### src/rtl/coalesce_sequencer.sv
// Warp memory coalescing sequencer: it accepts one warp request, then issues one cache-line address per cycle.
// Optional build macro COALESCE_PERF_CNT_EN adds the saturating perf_lines/perf_warps counters.
module coalesce_sequencer #(
   parameter int NUM_THREADS = 8,
   parameter int LINE_BITS   = 5
) (
   input  logic                        clk,
   input  logic                        resetb,
   input  logic                        req_valid,
   output logic                        req_ready,
   input  logic                        req_MemRead,
   input  logic                        req_MemWrite,
   input  logic                        req_shared_global_bar,
   input  logic [2:0]                  req_warp_ID,
   input  logic [1:0]                  req_scb_ID,
   input  logic [4:0]                  req_reg_addr,
   input  logic [31:0]                 req_Instr,
   input  logic [NUM_THREADS-1:0]      req_PAM,
   input  logic [32*NUM_THREADS-1:0]   req_eff_addr,
   input  logic                        stall,
   output logic                        issue_valid,
   output logic [31-LINE_BITS:0]       addr_sel,
   output logic [NUM_THREADS-1:0]      issue_mask,
   output logic                        issue_last,
   output logic                        MemRead_o,
   output logic                        MemWrite_o,
   output logic                        shared_global_bar_o,
   output logic [2:0]                  warp_ID_o,
   output logic [1:0]                  scb_ID_o,
   output logic [4:0]                  reg_addr_o,
   output logic [31:0]                 Instr_o,
   output logic [NUM_THREADS-1:0]      PAM_o,
   output logic [32*NUM_THREADS-1:0]   eff_addr_o,
   output logic                        done
`ifdef COALESCE_PERF_CNT_EN
   ,
   output logic [15:0]                 perf_lines,
   output logic [15:0]                 perf_warps
`endif
);

   localparam int LINE_W   = 32 - LINE_BITS;
   localparam int LEADER_W = $clog2(NUM_THREADS);

   typedef enum logic {IDLE, ISSUE} state_t;

   state_t                           state_q, state_d;
   logic [NUM_THREADS-1:0]           pending_q, pending_d;
   logic                             done_q, done_d;
   logic                             capture;
   logic [LEADER_W-1:0]              leader;
   logic [NUM_THREADS-1:0][LINE_W-1:0] line_of;
   logic                             issue_fire;

   // Lowest-index pending thread leads; scanning downward lets the lowest set bit win.
   always_comb begin
      leader = '0;
      for (int i = NUM_THREADS - 1; i >= 0; i--) begin
         if (pending_q[i]) leader = LEADER_W'(i);
      end
   end

   always_comb begin
      for (int i = 0; i < NUM_THREADS; i++) begin
         line_of[i] = eff_addr_o[32*i+LINE_BITS +: LINE_W];
      end
   end

   assign issue_valid = (state_q == ISSUE);
   assign req_ready   = (state_q == IDLE);
   assign addr_sel    = issue_valid ? line_of[leader] : '0;
   assign issue_fire  = issue_valid && !stall;
   assign done        = done_q;

   // Every pending thread on the leader's line is served together, whatever its word offset.
   always_comb begin
      issue_mask = '0;
      for (int i = 0; i < NUM_THREADS; i++) begin
         issue_mask[i] = issue_valid && pending_q[i] && (line_of[i] == line_of[leader]);
      end
   end

   assign issue_last = issue_valid && ((pending_q & ~issue_mask) == '0);

   // NOTE: every signal driven here gets a default first, so no path can infer a latch.
   always_comb begin
      state_d   = state_q;
      pending_d = pending_q;
      done_d    = 1'b0;
      capture   = 1'b0;
      unique case (state_q)
         IDLE: begin
            if (req_valid) begin
               capture   = 1'b1;
               pending_d = req_PAM;
               if (req_PAM != '0) state_d = ISSUE;
               else               done_d  = 1'b1;
            end
         end
         ISSUE: begin
            if (issue_fire) begin
               pending_d = pending_q & ~issue_mask;
               if (issue_last) begin
                  state_d = IDLE;
                  done_d  = 1'b1;
               end
            end
         end
         default: state_d = IDLE;
      endcase
   end

   // NOTE: sequential state uses non-blocking assignments so all registers update from pre-edge values.
   always_ff @(posedge clk or negedge resetb) begin
      if (!resetb) begin
         state_q             <= IDLE;
         pending_q           <= '0;
         done_q              <= 1'b0;
         MemRead_o           <= 1'b0;
         MemWrite_o          <= 1'b0;
         shared_global_bar_o <= 1'b0;
         warp_ID_o           <= '0;
         scb_ID_o            <= '0;
         reg_addr_o          <= '0;
         Instr_o             <= '0;
         PAM_o               <= '0;
         // NOTE: the address capture is a plain register bank, so it is reset like the tags.
         eff_addr_o          <= '0;
      end else begin
         state_q   <= state_d;
         pending_q <= pending_d;
         done_q    <= done_d;
         if (capture) begin
            MemRead_o           <= req_MemRead;
            MemWrite_o          <= req_MemWrite;
            shared_global_bar_o <= req_shared_global_bar;
            warp_ID_o           <= req_warp_ID;
            scb_ID_o            <= req_scb_ID;
            reg_addr_o          <= req_reg_addr;
            Instr_o             <= req_Instr;
            PAM_o               <= req_PAM;
            eff_addr_o          <= req_eff_addr;
         end
      end
   end

`ifdef COALESCE_PERF_CNT_EN
   // Both counters stick at all-ones rather than wrapping.
   always_ff @(posedge clk or negedge resetb) begin
      if (!resetb) begin
         perf_lines <= '0;
         perf_warps <= '0;
      end else begin
         if (issue_fire && (perf_lines != 16'hFFFF)) perf_lines <= perf_lines + 16'd1;
         if (done_q && (perf_warps != 16'hFFFF))     perf_warps <= perf_warps + 16'd1;
      end
   end
`endif

endmodule

### config.mk
export PLATFORM = ihp-sg13g2
export DESIGN_NAME = coalesce_sequencer
export DESIGN_NICKNAME = d
export VERILOG_FILES = /design/src/rtl/coalesce_sequencer.sv
export SDC_FILE = /design/constraint.sdc
export NUM_CORES = 1
export LEC_CHECK = 0
export ABC_AREA = 0
export BUFFER_PORTS_ARGS = -buffer_cell sg13g2_buf_2
export CAP_MARGIN = 20
export CORE_ASPECT_RATIO = 1.75
export CORE_MARGIN = 20
export CORE_UTILIZATION = 30
export DETAILED_ROUTE_END_ITERATION = 7
export PLACE_DENSITY_LB_ADDON = 0.25
export SYNTH_ARGS = -nofsm -noshare
export SYNTH_HDL_FRONTEND = slang
export SYNTH_SLANG_ARGS = --single-unit
### constraint.sdc
create_clock -name clk -period 6.9 [get_ports clk]
set_input_delay 1.035 -clock clk [delete_from_list [all_inputs] [get_ports clk]]
set_output_delay 1.035 -clock clk [all_outputs]
set_load 0.01 [all_outputs]
### ihp-sg13g2_excerpts/config.mk
# From ihp-sg13g2/config.mk (excerpt)
# The design's config.mk overrides what is set with ?=.
export DONT_USE_CELLS += \
sg13g2_lgcp_1 \
sg13g2_sighold \
sg13g2_slgcp_1 \
sg13g2_dfrbp_2
export MIN_ROUTING_LAYER    ?= Metal2
export MAX_ROUTING_LAYER    ?= Metal5
### ihp-sg13g2_excerpts/tech.lef
# From ihp-sg13g2/lef/sg13g2_tech.lef (excerpt)
LAYER Metal2
  TYPE ROUTING ;
  DIRECTION VERTICAL ;
  PITCH 0.48 ;
  WIDTH 0.20 ;
END Metal2
LAYER Metal3
  TYPE ROUTING ;
  DIRECTION HORIZONTAL ;
  PITCH 0.42 ;
  WIDTH 0.20 ;
END Metal3
LAYER Metal4
  TYPE ROUTING ;
  DIRECTION VERTICAL ;
  PITCH 0.48 ;
  WIDTH 0.20 ;
END Metal4
LAYER Metal5
  TYPE ROUTING ;
  DIRECTION HORIZONTAL ;
  PITCH 0.42 ;
  WIDTH 0.20 ;
END Metal5
# From ihp-sg13g2/lef/sg13g2_stdcell.lef (excerpt)
SITE CoreSite
  CLASS CORE ;
  SIZE 0.48 BY 3.78 ;
END CoreSite
### ihp-sg13g2_excerpts/setRC.tcl
# From ihp-sg13g2/setRC.tcl (excerpt)
# kohm/um and pF/um, for estimates until the routed wires are extracted.
set_layer_rc -layer Metal2 -resistance 2.53519E-03 -capacitance 1.69121E-04
set_layer_rc -layer Metal3 -resistance 1.54329E-03 -capacitance 1.82832E-04
set_layer_rc -layer Metal4 -resistance 6.31424E-04 -capacitance 1.66454E-04
set_layer_rc -layer Metal5 -resistance 6.84051E-04 -capacitance 8.57431E-05
set_wire_rc -signal -resistance 2.07259E-03 -capacitance 1.73072E-04
set_wire_rc -clock -resistance 2.48603E-03 -capacitance 1.44812E-04
### ihp-sg13g2_excerpts/cells.lib
/* Excerpt of the cell library that the flow read, with its values unchanged. It holds, for a
   selection of cell families, the type with the most total area after synthesis of the first run.
   It also covers part of the worst setup path after synthesis of the first run. Delay tables are
   given for some arcs of that path. Other cells, attributes and tables are omitted. */
/* ihp-sg13g2/lib/sg13g2_stdcell_typ_1p20V_25C.lib */
library (sg13g2_stdcell_typ_1p20V_25C) {
  delay_model : table_lookup;
  capacitive_load_unit (1,pf);
  leakage_power_unit : "1pW";
  time_unit : "1ns";
  voltage_unit : "1V";
  nom_temperature : 25;
  nom_voltage : 1.2;
  operating_conditions (sg13g2_stdcell_typ_1p20V_25C) {
    process : 1;
    temperature : 25;
    voltage : 1.2;
  }
  lu_table_template (TIMING_DELAY_7x7ds1) {
    variable_1 : input_net_transition;
    variable_2 : total_output_net_capacitance;
  }
  cell (sg13g2_buf_4) {
    area : 14.5152;
    pin (X) {
      direction : "output";
      function : "A";
      max_capacitance : 1.2;
      timing () {
        related_pin : "A";
        timing_sense : positive_unate;
        timing_type : combinational;
        cell_fall (TIMING_DELAY_7x7ds1) {
          index_1 ("0.0186, 0.0966, 0.174, 0.3294, 0.6408, 1.263, 2.5074");
          index_2 ("0.001, 0.0936, 0.156, 0.2592, 0.432, 0.72, 1.2");
          values ( \
            "0.0624446, 0.126646, 0.162059, 0.219971, 0.3164, 0.47678, 0.744084", \
            "0.0998451, 0.165055, 0.200625, 0.258456, 0.354944, 0.515315, 0.782426", \
            "0.124525, 0.191821, 0.227359, 0.285247, 0.381483, 0.541902, 0.809068", \
            "0.159644, 0.231784, 0.267445, 0.325087, 0.421314, 0.581694, 0.848629", \
            "0.206049, 0.287523, 0.324136, 0.381138, 0.476863, 0.636349, 0.903047", \
            "0.260422, 0.356317, 0.393672, 0.451581, 0.546171, 0.704788, 0.970741", \
            "0.316414, 0.433542, 0.476436, 0.536923, 0.632485, 0.792146, 1.05667" \
          );
        }
      }
    }
    pin (A) {
      direction : "input";
      capacitance : 0.00370215;
      rise_capacitance : 0.0038592;
      fall_capacitance : 0.00354511;
    }
  }
  cell (sg13g2_buf_8) {
    area : 23.5872;
    cell_leakage_power : 692.69;
    pin (X) {
      direction : "output";
      function : "A";
      max_capacitance : 2.4;
    }
    pin (A) {
      direction : "input";
      capacitance : 0.00856578;
      rise_capacitance : 0.00870885;
      fall_capacitance : 0.00842272;
    }
  }
  cell (sg13g2_dfrbpq_1) {
    area : 48.9888;
    cell_leakage_power : 510.516;
    pin (Q) {
      direction : "output";
      function : "IQ";
      max_capacitance : 0.3;
    }
    pin (CLK) {
      direction : "input";
      capacitance : 0.00276968;
      rise_capacitance : 0.00296935;
      fall_capacitance : 0.00253673;
    }
    pin (D) {
      direction : "input";
      capacitance : 0.00141962;
      rise_capacitance : 0.00140953;
      fall_capacitance : 0.00142972;
    }
    pin (RESET_B) {
      direction : "input";
      capacitance : 0.00508666;
      rise_capacitance : 0.00509659;
      fall_capacitance : 0.00507838;
    }
    ff (IQ,IQN) {
      clear : "RESET_B'";
      clocked_on : "CLK";
      next_state : "D";
    }
  }
  cell (sg13g2_mux2_1) {
    area : 18.144;
    cell_leakage_power : 246.339;
    pin (X) {
      direction : "output";
      function : "(!S*A0)+(S*A1)";
      max_capacitance : 0.3;
    }
    pin (A0) {
      direction : "input";
      capacitance : 0.00278055;
      rise_capacitance : 0.00282301;
      fall_capacitance : 0.00273808;
    }
    pin (A1) {
      direction : "input";
      capacitance : 0.00288461;
      rise_capacitance : 0.0029269;
      fall_capacitance : 0.00284232;
    }
    pin (S) {
      direction : "input";
      capacitance : 0.00505031;
      rise_capacitance : 0.00509659;
      fall_capacitance : 0.00500403;
    }
  }
  cell (sg13g2_nor3_1) {
    area : 9.072;
    pin (Y) {
      direction : "output";
      function : "!(A+B+C)";
      max_capacitance : 0.3;
      timing () {
        related_pin : "C";
        timing_sense : negative_unate;
        timing_type : combinational;
        cell_fall (TIMING_DELAY_7x7ds1) {
          index_1 ("0.0186, 0.0966, 0.174, 0.3294, 0.6408, 1.263, 2.5074");
          index_2 ("0.001, 0.0234, 0.039, 0.0648, 0.108, 0.18, 0.3");
          values ( \
            "0.0238641, 0.073307, 0.106512, 0.161756, 0.253213, 0.406276, 0.661392", \
            "0.0474234, 0.119443, 0.155677, 0.211543, 0.303687, 0.456569, 0.71159", \
            "0.0598103, 0.153787, 0.196343, 0.257812, 0.352501, 0.50582, 0.760773", \
            "0.0751983, 0.2049, 0.259877, 0.334762, 0.441658, 0.601925, 0.857949", \
            "0.0941247, 0.279164, 0.354322, 0.453758, 0.587643, 0.774778, 1.05012", \
            "0.113784, 0.379457, 0.488376, 0.625412, 0.808695, 1.04882, 1.38001", \
            "0.127289, 0.50184, 0.662337, 0.86494, 1.12072, 1.45502, 1.88945" \
          );
        }
      }
    }
    pin (A) {
      direction : "input";
      capacitance : 0.00301098;
      rise_capacitance : 0.00297013;
      fall_capacitance : 0.00305182;
    }
    pin (B) {
      direction : "input";
      capacitance : 0.00302226;
      rise_capacitance : 0.00301265;
      fall_capacitance : 0.00303188;
    }
    pin (C) {
      direction : "input";
      capacitance : 0.00289876;
      rise_capacitance : 0.00297618;
      fall_capacitance : 0.00282134;
    }
  }
  cell (sg13g2_o21ai_1) {
    area : 9.072;
    cell_leakage_power : 126.64;
    pin (Y) {
      direction : "output";
      function : "!((A1+A2)*B1)";
      max_capacitance : 0.3;
    }
    pin (A1) {
      direction : "input";
      capacitance : 0.00337155;
      rise_capacitance : 0.00346418;
      fall_capacitance : 0.00327892;
    }
    pin (A2) {
      direction : "input";
      capacitance : 0.0033406;
      rise_capacitance : 0.00352754;
      fall_capacitance : 0.00315366;
    }
    pin (B1) {
      direction : "input";
      capacitance : 0.00320963;
      rise_capacitance : 0.00329962;
      fall_capacitance : 0.00311964;
    }
  }
  cell (sg13g2_or4_1) {
    area : 14.5152;
    pin (X) {
      direction : "output";
      function : "(A+B+C+D)";
      max_capacitance : 0.3;
      timing () {
        related_pin : "A";
        timing_sense : positive_unate;
        timing_type : combinational;
        cell_fall (TIMING_DELAY_7x7ds1) {
          index_1 ("0.0186, 0.0966, 0.174, 0.3294, 0.6408, 1.263, 2.5074");
          index_2 ("0.001, 0.0234, 0.039, 0.0648, 0.108, 0.18, 0.3");
          values ( \
            "0.186325, 0.273292, 0.314355, 0.376627, 0.47518, 0.635858, 0.90263", \
            "0.21251, 0.299456, 0.341238, 0.403, 0.501472, 0.662333, 0.928837", \
            "0.231399, 0.318971, 0.360401, 0.422785, 0.520952, 0.681753, 0.948369", \
            "0.259576, 0.349301, 0.391453, 0.454151, 0.552887, 0.713769, 0.980452", \
            "0.297874, 0.392412, 0.436033, 0.500334, 0.599201, 0.760749, 1.0277", \
            "0.342544, 0.448359, 0.494647, 0.560988, 0.661532, 0.823234, 1.09098", \
            "0.390952, 0.517973, 0.570618, 0.642783, 0.748923, 0.912335, 1.18113" \
          );
        }
      }
    }
    pin (A) {
      direction : "input";
      capacitance : 0.00258785;
      rise_capacitance : 0.00260102;
      fall_capacitance : 0.00257468;
    }
    pin (B) {
      direction : "input";
      capacitance : 0.00249715;
      rise_capacitance : 0.00253225;
      fall_capacitance : 0.00246206;
    }
    pin (C) {
      direction : "input";
      capacitance : 0.00246439;
      rise_capacitance : 0.00251537;
      fall_capacitance : 0.00241342;
    }
    pin (D) {
      direction : "input";
      capacitance : 0.00238229;
      rise_capacitance : 0.00248657;
      fall_capacitance : 0.00227801;
    }
  }
}
After elaboration in Yosys (flattened, before gate mapping)

Cells that the tools add are included.

Register bits after elaboration: 319
Input port bits: 313
Output and inout port bits: 348
Word-level logic and storage cells: 74

Magnitude comparators: 1
Equal/unequal tests: 10
Mux-type cells: 26
Bitwise logic cells: 3
Reductions and logical operators: 22

Operators with widths:

| operator           | count |
|---|---|
| $eq 27x27->1       | 8 |
| $bmux 27 s3        | 1 |
| $mux 27            | 2 |
| $mux 3             | 8 |
| $logic_and 1x1->1  | 18 |
| $mux 8             | 2 |
| $pmux 8 s2         | 1 |
| $mux 1             | 10 |
| $and 8x8->8        | 1 |
| $logic_not 8->1    | 1 |
| $not 8->8          | 1 |
| $reduce_bool 8->1  | 1 |
| $lt 3x4->1 const B | 1 |
| $pmux 1 s2         | 2 |
| $ne 2x1->1 const B | 1 |
| $ne 2x2->1 const B | 1 |
| $reduce_and 2->1   | 1 |
| $logic_not 1->1    | 1 |
| $not 1->1          | 1 |

Depth between registers and ports, before layout

Gate-level depths: netlist of the first run.

Word-level depth: 19
Depth in mapped cells: 18
Gate-level depth less buffers: 11

Least setup slack after synthesis of the first run

Ideal clock, no wire load.

Path type: register -> output
Start: register pending_q[7]
End: output port issue_last
Data arrival time: 2.061 ns
Required time: 5.865 ns
Setup slack: 3.804 ns
Stages on the path, launching flop included: 17
Buffers on the path: 5
Cells stage by stage: dfrbpq_1 -> buf_8 -> or4_1 -> buf_4 -> buf_16 -> buf_8 -> a21o_1 -> a221oi_1 -> or2_1 -> buf_8 -> nor3_1 -> or4_1 -> nor4_2 -> nand4_1 -> a22oi_1 -> nand4_1 -> nor2_1

Word-level cells in the longest chain between the ends: 16

Ends and longest elaborated chain:

| element                       | line | text |
|---|---|---|
| start: declaration            | 48   | `logic [NUM_THREADS-1:0] pending_q, pending_d;` |
| start signal: assignment      | 131  | `pending_q <= pending_d;` |
| $mux 3 (8 in a row)           | 59   | `if (pending_q[i]) leader = LEADER_W'(i);` |
| $bmux 27 s3                   | 79   | `issue_mask[i] = issue_valid && pending_q[i] && (line_of[i] == line_of[leader]);` |
| $mux 27 (not written as such) | 79   |  |
| $eq 27x27->1                  | 79   |  |
| $logic_and 1x1->1             | 79   |  |
| $not 8->8                     | 83   | `assign issue_last = issue_valid && ((pending_q & ~issue_mask) == '0);` |
| $and 8x8->8 *                 | 83   |  |
| $logic_not 8->1 *             | 83   |  |
| $logic_and 1x1->1 *           | 83   |  |
| end: declaration              | 24   | `output logic issue_last,` |

Every way passes the cells marked *; elsewhere a longest branch is shown, timed or not. The select of a mux whose other input is x is not followed.

Final worst setup path of the first run

Start: register pending_q[6]
End: output port issue_last

Word-level cells in the longest chain between the ends: 15

Ends and longest elaborated chain:

| element                       | line |
|---|---|
| $mux 3 (7 in a row)           | 59 |
| $bmux 27 s3                   | 79 |
| $mux 27 (not written as such) | 79 |
| $eq 27x27->1                  | 79 |
| $logic_and 1x1->1             | 79 |
| $not 8->8                     | 83 |
| $and 8x8->8 *                 | 83 |
| $logic_not 8->1 *             | 83 |
| $logic_and 1x1->1 *           | 83 |

Marks and branches as above.

Use of the excerpt's cells after synthesis of the first run

Cells by type:

| cell type                     | count | area (um2) |
|---|---|---|
| dfrbpq_1                      | 319   | 15627.4 |
| mux2_1                        | 280   | 5080.3 |
| o21ai_1                       | 303   | 2748.8 |
| buf_8                         | 59    | 1391.6 |
| buf_4                         | 83    | 1204.8 |
| nor3_1                        | 45    | 408.2 |
| or4_1                         | 4     | 58.1 |
| types not in the excerpt (28) | 839   | 8828.7 |
| total                         | 1932  | 35348.0 |

Worst setup path after synthesis of the first run, arc by arc

Ideal clock, no wire load.

Path type: register -> output
Clock arrival at the launching flip-flop: 0.0000 ns

Arc by arc:

| cell type | timing arc | edge in and out | input transition (ns) | fanout | output load (pF) | arc delay (ns) |
|---|---|---|---|---|---|---|
| dfrbpq_1  | CLK->Q     | rise->fall      | 0.0000                | 1      | 0.0084           | 0.1635 |
| buf_8     | A->X       | fall->fall      | 0.0358                | 10     | 0.0308           | 0.0818 |
| or4_1     | A->X       | fall->fall      | 0.0276                | 1      | 0.0036           | 0.1992 |
| buf_4     | A->X       | fall->fall      | 0.0438                | 2      | 0.0222           | 0.0893 |
| buf_16    | A->X       | fall->fall      | 0.0326                | 10     | 0.0491           | 0.0784 |
| buf_8     | A->X       | fall->fall      | 0.0256                | 10     | 0.0328           | 0.0776 |
| a21o_1    | A2->X      | fall->fall      | 0.0280                | 1      | 0.0030           | 0.1100 |
| a221oi_1  | B2->Y      | fall->rise      | 0.0279                | 2      | 0.0053           | 0.1495 |
| or2_1     | B->X       | rise->rise      | 0.1361                | 1      | 0.0087           | 0.1203 |
| buf_8     | A->X       | rise->rise      | 0.0494                | 6      | 0.0206           | 0.0785 |
| nor3_1    | C->Y       | rise->fall      | 0.0252                | 1      | 0.0026           | 0.0295 |
| or4_1     | A->X       | fall->fall      | 0.0347                | 1      | 0.0057           | 0.2101 |
| nor4_2    | B->Y       | fall->rise      | 0.0508                | 1      | 0.0031           | 0.1296 |
| nand4_1   | B->Y       | rise->fall      | 0.0970                | 3      | 0.0089           | 0.1619 |
| a22oi_1   | B1->Y      | fall->rise      | 0.1437                | 2      | 0.0058           | 0.1316 |
| nand4_1   | A->Y       | rise->fall      | 0.1057                | 2      | 0.0061           | 0.1284 |
| nor2_1    | B->Y       | fall->rise      | 0.1149                | 1      | 0.0100           | 0.1214 |

Data arrival time: 2.0605 ns
Required time: 5.8650 ns
Setup slack: 3.8045 ns

==> implementation parameters, run 1 <==
Parameter                              Value

Layout
  Fraction of layout cells with a size suffix above 1 ... 0.277
  Signed area change from the synthesized netlist to the final layout ... 18.2%
  Final core utilization ... 0.358
  Number of diodes ... 0
  Layout fillers ... 7547
  Nets ... 2955

Place
  Placed wire-length estimate ... 118000 um
  Routability-driven placement congestion ratio ... 0.680
  Quantity of I/O buffers inserted on ports ... 660

Worst setup path
  Element type at the critical path end ... output pin
  Worst reg2reg startpoint ... pending_q[6]$_DFFE_PN0P_
  CP arrival ... 4250 ps
  Critical path class ... reg2out
  Maximum net fanout on the critical path ... 8
  Buffering stage count on the worst path with inverters included ... 7
  Critical path's slowest cell ... nor4_1
  Data required time of the worst path ... 5860 ps
  Kind of cell adding the most delay to the critical path ... simple AND/OR/NAND/NOR gates
  Type of origin of the critical path ... flip-flop
  Max incr delay on CP ... 420 ps
  Critical Path Most Common Cell ... buf_1
  Setup slack on the worst flop-to-flop path ... 2950 ps
  Startpoint of the most critical setup path ... pending_q[6]$_DFFE_PN0P_
  Cells traversed along the worst timing path ... buf_1 > or4_1 > buf_1 > buf_1 > buf_1 > buf_1 > and3_1 > nor4_1 > a21o_1 > buf_1 > o21ai_1 > nand4_1 > nor4_1 > nand4_1 > a22oi_1 > nand4_1 > nor2_1 > buf_2

Logic synthesis
  Netlist area before placement ... 35300 um2
  Net count after synthesis ... 2245
  Yosys Warn Count ... 1
  Xor/xnor share of the synthesized area ... 0.00287
  Yosys reg bits ... 319
  Post-synth top area share ... 0.442
  Avg Synthesized Cell Area ... 18.3 um2
  Simple-gate portion of the synthesized area ... 0.188
  Post-synth top flop ... dfrbpq_1
  Post-synth top area cell ... dfrbpq_1
  Synthesized netlist cell count ... 1932
  Fraction of synthesized area in multiplexers ... 0.145
  Share of the synthesized area in compound gates (AO/OA/AOI/OAI) ... 0.116
  Library cell with the highest instance count after synthesis ... dfrbpq_1
  Distinct cell type count of the synthesized netlist ... 35
  Cell types with the largest area share after synthesis ... dfrbpq_1, mux2_1, o21ai_1
  Combinational family with the most area after synthesis ... simple AND/OR/NAND/NOR gates
  Share of the yosys chip area belonging to registers ... 0.442
  Top post-synthesis cells by count ... dfrbpq_1, o21ai_1, mux2_1, nand4_1, nand3b_1

CTS
  Post-CTS Setup Inserts ... 0
  # H-tree levels ... 3
  Clk Latency, worst-skew pair ... 300 ps
  Number of buffers added to fix hold violations after cts ... 0
  Max Root-Sink Buffers ... 3
  Clock sink count ... 319
  Clock Pin Slew Worst Setup and Hold Paths ... 30 ps
  Resize count post-CTS ... 0
  Number of buffers inserted during clock tree synthesis ... 49
  Root Buffer ... buf_16
  Clock tree from TritonCTS ... built

STA
  Hold Vio Cnt, Final ... 0
  Unrepaired setup endpoints after global routing ... no
  Period Utilization, post-route ... 0.765
  Fmax ... 189 MHz
  Setup TNS ... 0 ps
  Worst rel slew slack ... 0.717
  Slew at the pin with the worst max-slew slack ... 709 ps
  Fin crit period ... 5280 ps
  Tightest hold margin ... 302 ps
  Pins over their fanout limit ... 0
  Final Max Slew Viols ... 0
  Final clock skew ... 23.5 ps
  Setup Viol. Count Final ... 0

Hold path
  Startpoint of the lowest-slack hold path ... PAM_o[4]$_DFFE_PN0P_
  Classification of the worst-slack hold path ... reg2reg

Floorplan
  Number of top-level pins ... 661
  Tapcells ... 0
  Starting density of the core ... 0.303
  Die area ... 148000 um2
  Row Count ... 119
  Overall die width ... 299 um
  Floorplan die height ... 494 um
  Core region area ... 117000 um2

Drt
  DR WL/cell ... 51.6 um
  Final WL ... 136000 um
  Iteration-0 DRC Markers ... 1828
  Avg Vias per Cell ... 7.25
  Number of design rule violations left after detail routing ... 0
  Number of nets with antenna violations after routing ... 0
  Number of search-and-repair iterations in the first detailed-routing pass ... 5
  Vias ... 19100

Global route
  Largest net degree at the start of global routing ... 9
  Global-route wire length before repair ... 180000 um
  Global route total overflow ... 0
  Metal2 track utilization from global routing ... 0.283
  Busiest grt layer ... Metal2
  Total routing resource utilization after global routing ... 0.116
  Number of antenna violations at the first check in global routing ... 1
  Number of global-route vias before repair ... 18700
  Metal4 usage in global routing ... 0.0230
  Metal3 layer usage reported by global route ... 0.173

Run
  Max Cap Viol ... 0

Outcome
  Run status ... complete, no violations
[final timing paths]
path / cells past startpoint / end
worst max-delay path: 18 / issue_last
worst min-delay path: 2 / PAM_o[4]$_DFFE_PN0P_
worst max register to register: 17 / done$_DFF_PN0_
worst min register to register: 2 / PAM_o[4]$_DFFE_PN0P_
max in group asynchronous: 7 / eff_addr_o[96]$_DFFE_PN0P_
min in group asynchronous: 1 / eff_addr_o[194]$_DFFE_PN0P_
[cells in the final DEF, fill, tap and decap left out, drive strengths merged]
master / instances
nor2: 27
nor2b: 4
inv: 58
nor4: 59
a21oi: 60
a221oi: 13
mux2: 280
nand4: 112
and2: 1
dfrbpq: 319
a21o: 44
nand2b: 5
or4: 4
a22oi: 4
buf: 940
nand3: 49
o21ai: 303
nand3b: 99
nor3: 45
xnor2: 7
or3: 94
and4: 13
mux4: 1
nand2: 70
and3: 14
or2: 16
[routing by layer]
metal,routed length [um],vias to the layer above
Metal4,13900,56
Metal1,-,8765
Metal2,64800,9155
Metal5,359,-
Metal3,57100,1173
[through the flow]
step | cells | setup WS [ps] | instance area (um2)
6_report | 2641 | 1620 | 41800
3_3_place_gp | 2591 | 2170 | 39600
3_5_place_dp | 2591 | 2130 | 39600
2_1_floorplan | 1932 | 3800 | 35300
5_1_grt | 2641 | 1240 | 41800
4_1_cts | 2641 | 1730 | 41800
[layout make-up]
cell class	count	area (um2)	area share
Sequential cell	319	15600	0.374
Inverter	57	310	0.00742
Clock inverter	1	5.44	0.000130
Multi-Input combinational cell	1324	16000	0.382
Timing Repair Buffer	891	7670	0.183
Clock buffer	49	2220	0.0532
[registers in the layout (all words and copies together) (netlist names)]
signal / count
issue_valid: 1
reg_addr_o: 5
MemRead_o: 1
PAM_o: 8
done: 1
shared_global_bar_o: 1
pending_q: 8
Instr_o: 32
eff_addr_o: 256
scb_ID_o: 2
warp_ID_o: 3
MemWrite_o: 1
[worst reg2reg max path, delay by kind of cell (launching register included)]
family | cells | stage delay [ps]
compound gates | 4 | 660
buf+inv | 6 | 1250
flops | 1 | 200
simple gates | 7 | 1700
[cell families after synthesis]
kind of cell / count (synthesis)
DFF: 319
and+or+nand+nor: 612
buffers and inverters: 289
AOI/OAI and AO/OA: 424
muxes: 281
xor gates and xnor gates: 7
Power of run 1 is left out: the tool's default activity adds up to more than one toggle a clock period on the data nets, which glitch-free logic cannot reach.
==> run 2, diff against run 1 <==
ABC_AREA = 1   (was 0)
clock period = 5.53 ns   (was 6.9 ns; I/O delays follow)
==> implementation parameters, run 2 <==
Parameter                              Value

Logic synthesis
  Yosys reg bits ... 319 (unchanged)
  Synthesized netlist cell count ... 2184 (was 1932)
  Netlist area before placement ... 34400 um2 (was 35300 um2)
  Top post-synthesis cells by count ... nor2_1, dfrbpq_1, nand2_1, a21oi_1, mux2_1 (was dfrbpq_1, o21ai_1, mux2_1, nand4_1, nand3b_1)
  Library cell with the highest instance count after synthesis ... nor2_1 (was dfrbpq_1)
  Cell types with the largest area share after synthesis ... dfrbpq_1, nor2_1, mux2_1 (was dfrbpq_1, mux2_1, o21ai_1)
  Share of the yosys chip area belonging to registers ... 0.455 (was 0.442)
  Distinct cell type count of the synthesized netlist ... 31 (was 35)
  Yosys Warn Count ... 1 (unchanged)
  Net count after synthesis ... 2497 (was 2245)
  Post-synth top flop ... dfrbpq_1 (unchanged)
  Post-synth top area share ... 0.455 (was 0.442)
  Avg Synthesized Cell Area ... 15.7 um2 (was 18.3 um2)
  Post-synth top area cell ... dfrbpq_1 (unchanged)

STA
  Pins over their fanout limit ... 0 (unchanged)
  Fmax ... 216 MHz
  Tightest hold margin ... 297 ps (was 302 ps)
  Final Max Slew Viols ... 0 (unchanged)
  Fin crit period ... 4620 ps
  Worst rel slew slack ... 0.778 (was 0.717)
  Hold Vio Cnt, Final ... 0 (unchanged)
  Period Utilization, post-route ... 0.835
  Slew at the pin with the worst max-slew slack ... 556 ps (was 709 ps)
  Unrepaired setup endpoints after global routing ... no (unchanged)
  Final clock skew ... 12.8 ps (was 23.5 ps)
  Setup TNS ... 0 ps (unchanged)
  Setup Viol. Count Final ... 0 (unchanged)

Layout
  Largest registers ranked by flip-flop count ... eff_addr_o (256), Instr_o (32) (unchanged)
  Signed area change from the synthesized netlist to the final layout ... 20.7% (was 18.2%)
  Nets ... 3256 (was 2955)
  Number of diodes ... 0 (unchanged)
  Largest Register ... eff_addr_o (unchanged)
  Fraction of layout cells with a size suffix above 1 ... 0.287 (was 0.277)
  Most common cell after layout, fill and taps aside ... buf_2 (unchanged)
  Final core utilization ... 0.367 (was 0.358)
  Most used cells in the layout excluding fill and tap cells ... buf_2, nor2_1, dfrbpq_1 (was buf_2, dfrbpq_1, o21ai_1)
  Number of flip-flops under the largest register name ... 256 (unchanged)

Drt
  Number of nets with antenna violations after routing ... 0 (unchanged)
  Wire length on Metal4 ... 8760 um (was 13900 um)
  Metal3 Routed Length ... 60500 um (was 57100 um)
  Number of design rule violations left after detail routing ... 0 (unchanged)
  Avg Vias per Cell ... 6.16 (was 7.25)
  Final WL ... 126000 um (was 136000 um)
  DR WL/cell ... 42.8 um (was 51.6 um)
  Number of search-and-repair iterations in the first detailed-routing pass ... 5 (unchanged)
  Routed length on Metal2 ... 56600 um (was 64800 um)
  Iteration-0 DRC Markers ... 1374 (was 1828)
  Vias ... 18100 (was 19100)

Worst setup path
  CP arrival ... 3790 ps (was 4250 ps)
  Data required time of the worst path ... 4700 ps (was 5860 ps)
  Type of origin of the critical path ... flip-flop (unchanged)
  Maximum net fanout on the critical path ... 8 (unchanged)
  Critical path class ... reg2out (unchanged)
  Element type at the critical path end ... output pin (unchanged)

Place
  Quantity of I/O buffers inserted on ports ... 660 (unchanged)
  Routability-driven placement congestion ratio ... 0.633 (was 0.680)
  Placed wire-length estimate ... 109000 um (was 118000 um)

Floorplan
  Floorplan die height ... 488 um (was 494 um)
  Number of top-level pins ... 661 (unchanged)
  Row Count ... 117 (was 119)
  Core region area ... 113000 um2 (was 117000 um2)
  Starting density of the core ... 0.304 (was 0.303)
  Tapcells ... 0 (unchanged)
  Die area ... 144000 um2 (was 148000 um2)
  Overall die width ... 296 um (was 299 um)

CTS
  Resize count post-CTS ... 0 (unchanged)
  Post-CTS Setup Inserts ... 0 (unchanged)
  Clk Latency, worst-skew pair ... 290 ps (was 300 ps)
  # H-tree levels ... 3 (unchanged)
  Clock sink count ... 319 (unchanged)
  Number of buffers inserted during clock tree synthesis ... 49 (unchanged)
  Max Root-Sink Buffers ... 3 (unchanged)
  Root Buffer ... buf_16 (unchanged)
  Clock tree from TritonCTS ... built (unchanged)
  Clock Pin Slew Worst Setup and Hold Paths ... 30 ps (about the same)
  Number of buffers added to fix hold violations after cts ... 0 (unchanged)

Global route
  Number of global-route vias before repair ... 18600 (was 18700)
  Number of antenna violations at the first check in global routing ... 0 (was 1)
  Global-route wire length before repair ... 170000 um (was 180000 um)
  Total routing resource utilization after global routing ... 0.112 (was 0.116)
  Largest net degree at the start of global routing ... 9 (unchanged)
  Global route total overflow ... 0 (unchanged)

Hold path
  Classification of the worst-slack hold path ... reg2reg (unchanged)

Outcome
  Run status ... complete, no violations (unchanged)

Run
  Max Cap Viol ... 0 (unchanged)
## run 2: cell types whose count changed after synthesis, sizes merged, moves of 77 or more
cell / before / now
nand4: 112 / 0
mux2: 280 / 203
nand3: 49 / 140
nor2: 27 / 579
inv: 57 / 134
nand2: 70 / 304
o21ai: 303 / 13
a21oi: 60 / 224
or3: 94 / 0
nand3b: 99 / 2
## run 2: layout make-up
class	instances	area, um2
fill	7445	71500
sequential	319	15600
multi-input combinational	1567	15300
timing repair buffer	872	7530
clock buffer	49	2220
inverter	134	749
clock inverter	1	5.44
## run 2: logic make-up (layout without fill, tap and decap cells)
kind of cell	count (synthesis)	after routing	share of synthesized area
DFF	319	319	0.455
AOI/OAI and AO/OA	244	244	0.0655
buffers and inverters	298	1056	0.0985
and+or+nand+nor	1050	1050	0.244
xor gates and xnor gates	70	70	0.0296
muxes	203	203	0.107
## run 2: critical path: stages, from the launching register on
cell      delay (ps)
dfrbpq_1         220
nor2_2           120
nand2_2          100
inv_2             40
nand2_2          130
buf_1            220
buf_1            210
buf_1            200
nor2_2            70
nor2_1            50
nand3_1           50
nand3_1          460
nand2_2          150
buf_1            270
nor2_1            80
nor2_1           120
nand2_1           80
nor2_1           230
nand2_1          110
nor2_2            70
nand2_2           60
nand2_1           60
nand2_2           60
nor2_2            80
and2_1           160
buf_2            120
## run 2: through the flow
| stage | std cells | cell area [um2] | worst slack, ps |
|---|---|---|---|
| floorplan | 2184 | 34400 | 2940 |
| global placement | 2892 | 39200 | 1320 |
| detailed placement | 2892 | 39200 | 1270 |
| CTS | 2942 | 41500 | 894 |
| global route | 2942 | 41500 | 610 |
| finish | 2942 | 41500 | 911 |
## run 2: worst paths after layout
kind / startpoint / end / slack, ps / depth (start not counted)
max: pending_q[2]$_DFFE_PN0P_ / issue_last / 910 / 25
min: PAM_o[1]$_DFFE_PN0P_ / PAM_o[1]$_DFFE_PN0P_ / 300 / 2
max reg2reg: pending_q[2]$_DFFE_PN0P_ / issue_valid$_DFF_PN0_ / 1940 / 26
min reg2reg: PAM_o[1]$_DFFE_PN0P_ / PAM_o[1]$_DFFE_PN0P_ / 300 / 2
max in group asynchronous: resetb / eff_addr_o[169]$_DFFE_PN0P_ / 3360 / 6
min in group asynchronous: resetb / eff_addr_o[96]$_DFFE_PN0P_ / 1060 / 2
## run 2: routing by layer
layer	track usage	up-vias	share of wire
Metal5	0	-	0.0013
Metal4	0.0122	19	0.070
Metal3	0.189	734	0.48
Metal2	0.253	8605	0.45
Metal1	-	8778	-
Power of run 2 is left out for the same reason.
==> run 3, diff against run 2 <==
clock period = 4.3 ns   (was 5.53 ns; I/O delays follow)
==> implementation parameters, run 3 (same netlist as run 2, synthesis figures left out) <==
Parameter                              Value

Global route
  Largest net degree at the start of global routing ... 9 (unchanged)
  Number of antenna violations at the first check in global routing ... 0 (unchanged)
  Global-route wire length before repair ... 170000 um (about the same)
  Number of global-route vias before repair ... 18800 (was 18600)
  Global route total overflow ... 0 (unchanged)
  Total routing resource utilization after global routing ... 0.111 (was 0.112)

Worst setup path
  Maximum net fanout on the critical path ... 8 (unchanged)
  Data required time of the worst path ... 3650 ps (was 4700 ps)
  Max incr delay on CP ... 280 ps (was 460 ps)
  Element type at the critical path end ... output pin (unchanged)
  Type of origin of the critical path ... flip-flop (unchanged)
  Critical Path Most Common Cell ... nand2_2 (unchanged)
  CP arrival ... 3350 ps (was 3790 ps)
  Setup slack on the worst flop-to-flop path ... 1110 ps (was 1940 ps)
  Critical path's slowest cell ... xor2_1 (was nand3_1)
  Critical path class ... reg2out (unchanged)

Drt
  Number of design rule violations left after detail routing ... 0 (unchanged)
  Avg Vias per Cell ... 6.12 (was 6.16)
  Metal3 Routed Length ... 59200 um (was 60500 um)
  DR WL/cell ... 42.4 um (was 42.8 um)
  Routed length on Metal2 ... 57600 um (was 56600 um)
  Number of nets with antenna violations after routing ... 0 (unchanged)
  Top routing layer used ... Metal5 (unchanged)
  Vias ... 18100 (about the same)
  Wire length on Metal4 ... 8570 um (was 8760 um)
  Iteration-0 DRC Markers ... 1299 (was 1374)
  Final WL ... 125000 um (was 126000 um)
  Number of search-and-repair iterations in the first detailed-routing pass ... 4 (was 5)

Run
  Max Cap Viol ... 0 (unchanged)

CTS
  Root Buffer ... buf_16 (unchanged)
  Max Root-Sink Buffers ... 3 (unchanged)
  Clock sink count ... 319 (unchanged)
  # H-tree levels ... 3 (unchanged)
  Clock Pin Slew Worst Setup and Hold Paths ... 30 ps (about the same)
  Clock tree from TritonCTS ... built (unchanged)
  Number of buffers inserted during clock tree synthesis ... 49 (unchanged)
  Clk Latency, worst-skew pair ... 300 ps (was 290 ps)

Layout
  Layout fillers ... 7459 (was 7445)
  Largest registers ranked by flip-flop count ... eff_addr_o (256), Instr_o (32) (unchanged)
  Most common cell after layout, fill and taps aside ... buf_2 (unchanged)
  Fraction of layout cells with a size suffix above 1 ... 0.288 (was 0.287)
  Largest Register ... eff_addr_o (unchanged)
  Footprint of the flip-flops and latches ... 15600 um2 (unchanged)
  Number of diodes ... 0 (unchanged)
  Most used cells in the layout excluding fill and tap cells ... buf_2, nor2_1, dfrbpq_1 (unchanged)
  Signed area change from the synthesized netlist to the final layout ... 21.2% (was 20.7%)
  Nets ... 3271 (was 3256)
  Number of flip-flops under the largest register name ... 256 (unchanged)
  Total area of multi-input combinational cells ... 15300 um2 (about the same)

STA
  Setup Viol. Count Final ... 0 (unchanged)
  Fmax ... 250 MHz
  Setup TNS ... 0 ps (unchanged)
  Hold Vio Cnt, Final ... 0 (unchanged)
  Final clock skew ... 13.6 ps (was 12.8 ps)
  Slew at the pin with the worst max-slew slack ... 468 ps (was 556 ps)
  Unrepaired setup endpoints after global routing ... no (unchanged)
  Tightest hold margin ... 300 ps (was 297 ps)
  Period Utilization, post-route ... 0.930
  Worst rel slew slack ... 0.814 (was 0.778)
  Pins over their fanout limit ... 0 (unchanged)
  Final Max Slew Viols ... 0 (unchanged)
  Fin crit period ... 4000 ps

Floorplan
  Starting density of the core ... 0.304 (unchanged)
  Row Count ... 117 (unchanged)
  Core region area ... 113000 um2 (unchanged)
  Die area ... 144000 um2 (unchanged)
  Overall die width ... 296 um (unchanged)
  Tapcells ... 0 (unchanged)
  Floorplan die height ... 488 um (unchanged)
  Number of top-level pins ... 661 (unchanged)

Hold path
  Classification of the worst-slack hold path ... reg2reg (unchanged)

Place
  Placed wire-length estimate ... 109000 um (about the same)
  Routability-driven placement congestion ratio ... 0.634 (was 0.633)
  Quantity of I/O buffers inserted on ports ... 660 (unchanged)

Outcome
  Run status ... complete, no violations (unchanged)
[run 3: cell count changes in the layout (fill, tap and decap cells not counted)]
cell	before	now
a21oi_1	222	221
a21oi_2	2	3
buf_1	212	219
buf_2	660	666
buf_4	0	1
buf_8	0	1
[run 3: worst max-delay path, delay by kind of cell, from the launching register on]
family	cells	cell delay, ps
AND/OR/NAND/NOR	19	1770
flip-flops	1	250
buffers and inverters	5	770
XOR/XNOR	1	280
[run 3: layout make-up]
class | instances | share of cell area
clock buffers | 49 | 0.0534
repair buffers | 887 | 0.184
multi-input cells | 1567 | 0.369
clock inverters | 1 | 0.000131
inverters | 134 | 0.0180
flip-flops and latches | 319 | 0.375
[run 3: what timing repair did]
action                     4_1_cts  5_1_grt
setup endpoints to repair        0        1
hold buffers                     0        0
setup buffers                    0        9
gates resized for setup          0        2
[run 3: worst paths after layout]
| path | cells past startpoint | endpoint | startpoint |
|---|---|---|---|
| setup / recovery | 25 | issue_last | pending_q[7]$_DFFE_PN0P_ |
| hold / removal | 2 | PAM_o[0]$_DFFE_PN0P_ | PAM_o[0]$_DFFE_PN0P_ |
| setup reg to reg | 25 | done$_DFF_PN0_ | pending_q[7]$_DFFE_PN0P_ |
| hold reg to reg | 2 | PAM_o[0]$_DFFE_PN0P_ | PAM_o[0]$_DFFE_PN0P_ |
| max in group asynchronous | 6 | eff_addr_o[104]$_DFFE_PN0P_ | resetb |
| min in group asynchronous | 1 | eff_addr_o[131]$_DFFE_PN0P_ | resetb |
[run 3: routing by layer]
layer	up-vias	GRT usage
Metal4	6	0.0148
Metal3	699	0.186
Metal5	-	0
Metal2	8564	0.252
Metal1	8819	-
[run 3: per-stage QoR]
step	instances	util	setup slack, ps	cell area [um2]
2_1_floorplan	2184	-	1900	34400
3_3_place_gp	2898	0.348	557	39300
3_5_place_dp	2898	0.348	506	39300
4_1_cts	2948	0.368	155	41500
5_1_grt	2957	0.369	21.4	41600
6_report	2957	0.369	302	41600
Power of run 3 is left out for the same reason.
